`src/rtl/calc_keys_pkg.sv`:
```
// calc_keys_pkg: keycodes shared by the keypad scanner, CalculatorLogic and
// the benches, plus the scanner FSM state and per-scan result encodings.
//   key_code(r, c) maps a matrix position to its keycode.
package calc_keys_pkg;

  localparam logic [4:0] KEY_NULL   = 5'h00;
  localparam logic [4:0] KEY_CLEAR  = 5'h01;
  localparam logic [4:0] KEY_PLUS   = 5'h02;
  localparam logic [4:0] KEY_MUL    = 5'h03;
  localparam logic [4:0] KEY_EQUAL  = 5'h04;
  localparam logic [4:0] DIGIT_FLAG = 5'h10;

  typedef enum logic [1:0] {
    ST_IDLE,
    ST_DB_PRESS,
    ST_PRESSED,
    ST_DB_RELEASE
  } scan_state_t;

  typedef enum logic [1:0] {
    SCAN_NONE,
    SCAN_ONE,
    SCAN_MULTI
  } scan_result_t;

  // Columns 0..3 are hex digits 4r+c; column 4 holds the control keys.
  function automatic logic [4:0] key_code(input logic [1:0] r, input logic [2:0] c);
    logic [4:0] code;
    if (c == 3'd4) begin
      case (r)
        2'd0:    code = KEY_CLEAR;
        2'd1:    code = KEY_PLUS;
        2'd2:    code = KEY_MUL;
        default: code = KEY_EQUAL;
      endcase
    end else begin
      code = DIGIT_FLAG | {1'b0, r, c[1:0]};
    end
    return code;
  endfunction

endpackage

```
`src/rtl/keypad_sync.sv`:
```
// keypad_sync: per-bit two-flop synchronizer for asynchronous inputs.
//   clock     system clock
//   reset     asynchronous active-low reset, both stages load RESET_VAL
//   d         asynchronous input bus
//   q         synchronized output bus
module keypad_sync #(
  parameter int              WIDTH     = 5,
  parameter logic [WIDTH-1:0] RESET_VAL = '1
) (
  input  logic             clock,
  input  logic             reset,
  input  logic [WIDTH-1:0] d,
  output logic [WIDTH-1:0] q
);

  generate
    for (genvar gi = 0; gi < WIDTH; gi++) begin : g_bit
      logic meta_reg;
      logic sync_reg;

      always_ff @(posedge clock or negedge reset) begin
        if (!reset) begin
          meta_reg <= RESET_VAL[gi];
          sync_reg <= RESET_VAL[gi];
        end else begin
          meta_reg <= d[gi];
          sync_reg <= meta_reg;
        end
      end

      assign q[gi] = sync_reg;
    end
  endgenerate

endmodule

```
`src/rtl/keypad_scanner.sv`:
```
// keypad_scanner: scans and debounces a 4x5 active-low matrix keypad.
//   clock     system clock, rising edge
//   reset     asynchronous active-low reset
//   row       row drive, active-low one-hot
//   col       column sense, active-low, asynchronous
//   newKey    one-clock pulse per accepted press
//   keycode   accepted key code, KEY_NULL when no key is held
//   keyHeld   high from acceptance until the release is debounced
module keypad_scanner
  import calc_keys_pkg::*;
#(
  parameter int SCAN_DIV       = 5000,
  parameter int DEBOUNCE_SCANS = 8
) (
  input  logic       clock,
  input  logic       reset,
  output logic [3:0] row,
  input  logic [4:0] col,
  output logic       newKey,
  output logic [4:0] keycode,
  output logic       keyHeld
);

  localparam int              DIV_W     = $clog2(SCAN_DIV);
  localparam logic [DIV_W-1:0] DIV_LAST  = DIV_W'(SCAN_DIV - 1);
  localparam logic [7:0]       DB_TARGET = 8'(DEBOUNCE_SCANS);

  logic [4:0]       col_sync;
  logic [DIV_W-1:0] div_cnt_reg;
  logic [1:0]       row_idx_reg;
  logic [3:0]       row_reg;
  logic [1:0]       hit_cnt_reg;   // keys seen so far this scan, saturates at 2
  logic [4:0]       hit_code_reg;
  logic             dwell_end;
  logic             scan_end;
  logic [2:0]       row_pop;
  logic [2:0]       hit_col;
  logic [2:0]       hit_sum;
  logic [1:0]       hit_cnt_next;
  logic [4:0]       hit_code_next;
  scan_result_t     scan_res;

  scan_state_t      state_reg;
  logic [4:0]       cand_reg;
  logic [7:0]       cnt_reg;
  logic [7:0]       cnt_inc;
  logic [4:0]       keycode_reg;
  logic             keyheld_reg;
  logic             fire_reg;
  logic             newkey_reg;

  keypad_sync #(.WIDTH(5), .RESET_VAL(5'h1F)) u_col_sync (
    .clock (clock),
    .reset (reset),
    .d     (col),
    .q     (col_sync)
  );

  assign dwell_end = (div_cnt_reg == DIV_LAST);
  assign scan_end  = dwell_end && (row_idx_reg == 2'd3);

  // Count active columns in the current row and remember the last one.
  always_comb begin
    row_pop = 3'd0;
    hit_col = 3'd0;
    for (int i = 0; i < 5; i++) begin
      if (!col_sync[i]) begin
        row_pop = row_pop + 3'd1;
        hit_col = 3'(i);
      end
    end
  end

  // Fold this row's sample into the running scan tally. The code is only
  // meaningful when the whole scan ends with exactly one key.
  always_comb begin
    hit_sum       = {1'b0, hit_cnt_reg} + row_pop;
    hit_cnt_next  = (hit_sum >= 3'd2) ? 2'd2 : hit_sum[1:0];
    hit_code_next = hit_code_reg;
    if (hit_cnt_reg == 2'd0 && row_pop == 3'd1) begin
      hit_code_next = key_code(row_idx_reg, hit_col);
    end
    case (hit_cnt_next)
      2'd0:    scan_res = SCAN_NONE;
      2'd1:    scan_res = SCAN_ONE;
      default: scan_res = SCAN_MULTI;
    endcase
  end

  always_ff @(posedge clock or negedge reset) begin
    if (!reset) begin
      div_cnt_reg  <= '0;
      row_idx_reg  <= 2'd0;
      row_reg      <= 4'b1110;
      hit_cnt_reg  <= 2'd0;
      hit_code_reg <= KEY_NULL;
    end else if (dwell_end) begin
      div_cnt_reg <= '0;
      row_idx_reg <= row_idx_reg + 2'd1;
      row_reg     <= {row_reg[2:0], row_reg[3]};
      if (scan_end) begin
        hit_cnt_reg  <= 2'd0;
        hit_code_reg <= KEY_NULL;
      end else begin
        hit_cnt_reg  <= hit_cnt_next;
        hit_code_reg <= hit_code_next;
      end
    end else begin
      div_cnt_reg <= div_cnt_reg + 1'b1;
    end
  end

  assign cnt_inc = cnt_reg + 8'd1;

  // Debounce FSM, advanced only on the last clock of a full scan. The
  // acceptance edge loads keycode; newKey follows one clock later so the
  // code is already stable when the pulse appears.
  always_ff @(posedge clock or negedge reset) begin
    if (!reset) begin
      state_reg   <= ST_IDLE;
      cand_reg    <= KEY_NULL;
      cnt_reg     <= 8'd0;
      keycode_reg <= KEY_NULL;
      keyheld_reg <= 1'b0;
      fire_reg    <= 1'b0;
      newkey_reg  <= 1'b0;
    end else begin
      newkey_reg <= fire_reg;
      fire_reg   <= 1'b0;
      if (scan_end) begin
        case (state_reg)
          ST_IDLE: begin
            if (scan_res == SCAN_ONE) begin
              cand_reg <= hit_code_next;
              cnt_reg  <= 8'd1;
              if (DB_TARGET == 8'd1) begin
                state_reg   <= ST_PRESSED;
                keycode_reg <= hit_code_next;
                keyheld_reg <= 1'b1;
                fire_reg    <= 1'b1;
              end else begin
                state_reg <= ST_DB_PRESS;
              end
            end
          end
          ST_DB_PRESS: begin
            if (scan_res == SCAN_ONE && hit_code_next == cand_reg) begin
              cnt_reg <= cnt_inc;
              if (cnt_inc == DB_TARGET) begin
                state_reg   <= ST_PRESSED;
                keycode_reg <= cand_reg;
                keyheld_reg <= 1'b1;
                fire_reg    <= 1'b1;
              end
            end else if (scan_res == SCAN_ONE) begin
              cand_reg <= hit_code_next;
              cnt_reg  <= 8'd1;
            end else begin
              state_reg <= ST_IDLE;
              cnt_reg   <= 8'd0;
            end
          end
          ST_PRESSED: begin
            if (scan_res == SCAN_NONE) begin
              cnt_reg <= 8'd1;
              if (DB_TARGET == 8'd1) begin
                state_reg   <= ST_IDLE;
                keycode_reg <= KEY_NULL;
                keyheld_reg <= 1'b0;
              end else begin
                state_reg <= ST_DB_RELEASE;
              end
            end
          end
          ST_DB_RELEASE: begin
            if (scan_res == SCAN_NONE) begin
              cnt_reg <= cnt_inc;
              if (cnt_inc == DB_TARGET) begin
                state_reg   <= ST_IDLE;
                cnt_reg     <= 8'd0;
                keycode_reg <= KEY_NULL;
                keyheld_reg <= 1'b0;
              end
            end else begin
              // Release bounce: back to held without a new pulse.
              state_reg <= ST_PRESSED;
              cnt_reg   <= 8'd0;
            end
          end
          default: state_reg <= ST_IDLE;
        endcase
      end
    end
  end

  assign row     = row_reg;
  assign newKey  = newkey_reg;
  assign keycode = keycode_reg;
  assign keyHeld = keyheld_reg;

endmodule

```
`config.mk`:
```
export PLATFORM = asap7
export DESIGN_NAME = keypad_scanner
export DESIGN_NICKNAME = d
export VERILOG_FILES = /design/src/rtl/calc_keys_pkg.sv /design/src/rtl/keypad_sync.sv /design/src/rtl/keypad_scanner.sv
export SDC_FILE = /design/constraint.sdc
export NUM_CORES = 1
export LEC_CHECK = 0
export BUFFER_PORTS_ARGS = -buffer_cell BUFx4_ASAP7_75t_R
export CAP_MARGIN = 20
export CORE_MARGIN = 1.2
export CORE_UTILIZATION = 30
export CORNER = BC
export DETAILED_ROUTE_END_ITERATION = 16
export MAX_ROUTING_LAYER = M5
export PLACE_DENSITY = 0.57
export SETUP_SLACK_MARGIN = 5.0
export SLEW_MARGIN = 0
export SYNTH_ARGS = -nofsm -noshare
export SYNTH_HDL_FRONTEND = slang
export SYNTH_HIERARCHICAL = 1
export SYNTH_MINIMUM_KEEP_SIZE = 0
export SYNTH_SLANG_ARGS = --single-unit
```
`constraint.sdc`:
```
# times in ps, capacitances in fF
create_clock -name clock -period 460 [get_ports clock]
set_input_delay 46 -clock clock [delete_from_list [all_inputs] [get_ports clock]]
set_output_delay 46 -clock clock [all_outputs]
set_load 10 [all_outputs]
```
==> flow_summary.ini <==
[power_and_ir_drop]
seqPwrFrac_pct = 38.4
cellInternalPower_w = 0.000212
switchingPower_w = 0.0000965
leakagePower_nw = 26.0
ir_drop_mv = 1.97
p_sw_share_pct = 31.3
clkPwrFrac_pct = 49.8
comb_power_share_pct = 11.8
powerDensity_nw_per_um2 = 5830

[timing]
min_period_ps = 423
finClkSkew_ps = 2.78
tightest_slew_ps = 127
finalSetupViolCount = 0
grt_setup_unrepaired = false
finalHoldViolCount = 0
max_slew_margin_pct = 60.4
fmaxAchievable_mhz = 2360
setup_tns_ps = 0
timing.hold.ws_ps = 15.1
min_period_over_period_pct = 92.0
finalMaxSlewViolations = 0

[synthesis]
yosys-top-cells-count = DFFASRHQNx1 (59), INVx1 (34), AND3x1 (18), OA21x2 (16)
synth.most_common_cell = DFFASRHQNx1
ys_ff_latch = 59
yosysSeqAreaShare_pct = 49.6
postSynth.asyncResetShare_pct = 100
yosysWarningCount = 33
synth_cell_types = 40
synth_cells = 290
yosys.area.top_type = DFFASRHQNx1
postSynthAreaPerCell_um2 = 0.155
synthTopCellsByArea = DFFASRHQNx1 (50%), OAI22x1 (3.9%), OA21x2 (3.6%), XOR2x2 (3.6%), AND3x1 (3.5%)
synth_area_um2 = 45.1
ys.flop_type = DFFASRHQNx1
synth_top_area_share_pct = 49.6

[placement]
gp_congestion = 0.580
port_buffers = 17
dp_hpwl_um = 482

[setup_path]
rr_worst_depth = 13
crit_required_ps = 491
worstPathMaxFanout = 14
crit_path_start_kind = register
cp_cell_sequence = INVx3 > XOR2x2 > XNOR2x2 > FAx1 > BUFx3 > INVx1 > AND5x2 > OA22x2 > XNOR2x1 > AND4x2 > AND4x2 > OR2x4 > AND3x1
timing.rr.start = u_col_sync/g_bit[2].sync_reg$_DFF_PN1_
path_class = reg2reg
crit_top_cell = AND4x2
cp_top_family = simple AND/OR/NAND/NOR gates
cp-startpoint = u_col_sync/g_bit[2].sync_reg$_DFF_PN1_
cp_slowest_cell = FAx1
critPathArrivalTime_ps = 455
slowest_delay_ps = 53
r2r-end = cnt_reg[2]$_DFFE_PN0P_
worst-path-buf-inv = 3
rrSetupSlack_ps = 37
cp-end-kind = register

[clock_tree]
cts_root_buf = BUFx4
clock_latency_ps = 46
cts_resized = 0
htreeDepth = 3
cts_made_buffers = 9
clk_transition_reported_paths_ps = 15
clk_path_buf_depth = 2
cts_tree = done
cts_sinks = 59

[grt]
track_usage_pct = 5.30
grt_pass1_vias = 2493
grt-ovfl-total = 0
grt_pass1_wl_um = 1140
grt_start_max_net_pins = 60

[routing]
vias = 2694
via_per_inst = 5.83
antenna_left = 0
first_pass_iters = 4
wl_per_cell_um = 1.46
drc = 0
routed_wl_um = 674
drtIter0Drc = 47

[die]
dieArea_um2 = 215
placementRows = 44
fp.coreArea_um2 = 145
die_y_um = 14.7
start_util_pct = 31.1
ios = 18
fp.dieW_um = 14.7

[layout]
fin_nets = 377
area_delta_synth_final_pct = 17.3
antennaDiodeCount = 0
largest_register_ffs = 13
layout-drive-gt1-share_pct = 31.8

[worst_hold_path]
min_delay_worst_endpoint = u_col_sync/g_bit[3].meta_reg$_DFF_PN1_
hp-class = in2reg
hold_start = col[3]
hold_depth = 2

[run_status]
status = finished clean

[flow_run]
max-cap-violations = 0
## cell usage in the layout, fill, tap and decap left out, drive strengths merged
cell type and n:
OR2 10, BUF 37, AO32 1, XOR2 10
OR5 1, OR3 7, AO21 10, FA 1
OR4 4, OAI21 13, XNOR2 8, AND3 18
AND4 6, AOI22 1, NOR2 11, OA22 1
OAI22 12, INV 47, NAND2 14, MAJ 1
AOI21 3, DFFASRHQN 59, TIEHI 59, NOR3 1
AO221 2, AND5 4, OA211 4, OA21 16
AND2 13
## stage by stage
step | instance area, um^2 | instances | worst slack, ps | power, W | util [%]
2_1_floorplan | 47.6 | 347 | 40.8 | 0.000148 | -
3_3_place_gp | 50.6 | 439 | 22.4 | 0.000154 | 34.9
3_5_place_dp | 50.6 | 439 | 14.9 | 0.000154 | 34.9
4_1_cts | 52.3 | 455 | 10.4 | 0.000308 | 36.1
5_1_grt | 52.9 | 462 | 28.3 | 0.000320 | 36.5
6_report | 52.9 | 462 | 36.8 | 0.000308 | 36.5
## final cells by class
type	count	area, um^2
Fill cell	682	92.1
Sequential cell	59	22.4
Multi-Input combinational cell	172	19.2
Tie cell	59	2.58
Tap cell	88	2.57
Timing Repair Buffer	24	2.27
Inverter	44	2.22
Clock buffer	13	1.47
Clock inverter	3	0.248
## layer usage
| layer | up-vias | GRT usage (%) | wire length (um) | part of all wire, % |
|---|---|---|---|---|
| M1 | 1058 | - | - | - |
| M3 | 72 | 7.56 | 327 | 49 |
| M4 | 20 | 1.65 | 33 | 4.9 |
| M5 | 0 | 1.26 | 15 | 2.2 |
| M6 | 0 | - | 0 | 0 |
| M7 | - | - | 0 | 0 |
| M2 | 1544 | 9.53 | 298 | 44 |
## cells by family after synthesis
logic type / Yosys count / synth area share [%]
adder cells (fa/ha/maj): 2 / 0.744
AND/OR/NAND/NOR: 89 / 19.1
XOR/XNOR: 18 / 6.44
buffers and inverters: 57 / 7.67
AO/OA/AOI/OAI: 63 / 16.2
other: 2 / 0.194
flip-flops: 59 / 49.6
## worst max path at each step
| stage | cells after the start | to |
|---|---|---|
| final | 13 | cnt_reg[2]$_DFFE_PN0P_ |
| after global routing | 13 | cnt_reg[2]$_DFFE_PN0P_ |
| after CTS | 12 | cnt_reg[5]$_DFFE_PN0P_ |
| after detailed placement | 12 | cnt_reg[5]$_DFFE_PN0P_ |
| after global placement | 12 | cnt_reg[5]$_DFFE_PN0P_ |
| after floorplan | 14 | cand_reg[4]$_DFFE_PN0P_ |
## repair_timing
| action | in CTS | in global routing |
|---|---|---|
| endpoints found under the setup margin | 0 | 7 |
| endpoints found under the hold margin | 0 | 5 |
| hold buffers | 0 | 5 |
| setup buffers | 0 | 2 |
## power by group through the flow
| stage | Combinational [W] | Sequential, W | Clock (W) |
|---|---|---|---|
| 2_1_floorplan | 0.0000264 | 0.000121 | 0 |
| 3_3_place_gp | 0.0000328 | 0.000121 | 0 |
| 3_5_place_dp | 0.0000331 | 0.000121 | 0 |
| 4_1_cts | 0.0000331 | 0.000118 | 0.000156 |
| 5_1_grt | 0.0000386 | 0.000118 | 0.000163 |
| 6_report | 0.0000364 | 0.000118 | 0.000154 |
(Power assumes the default switching activity.)
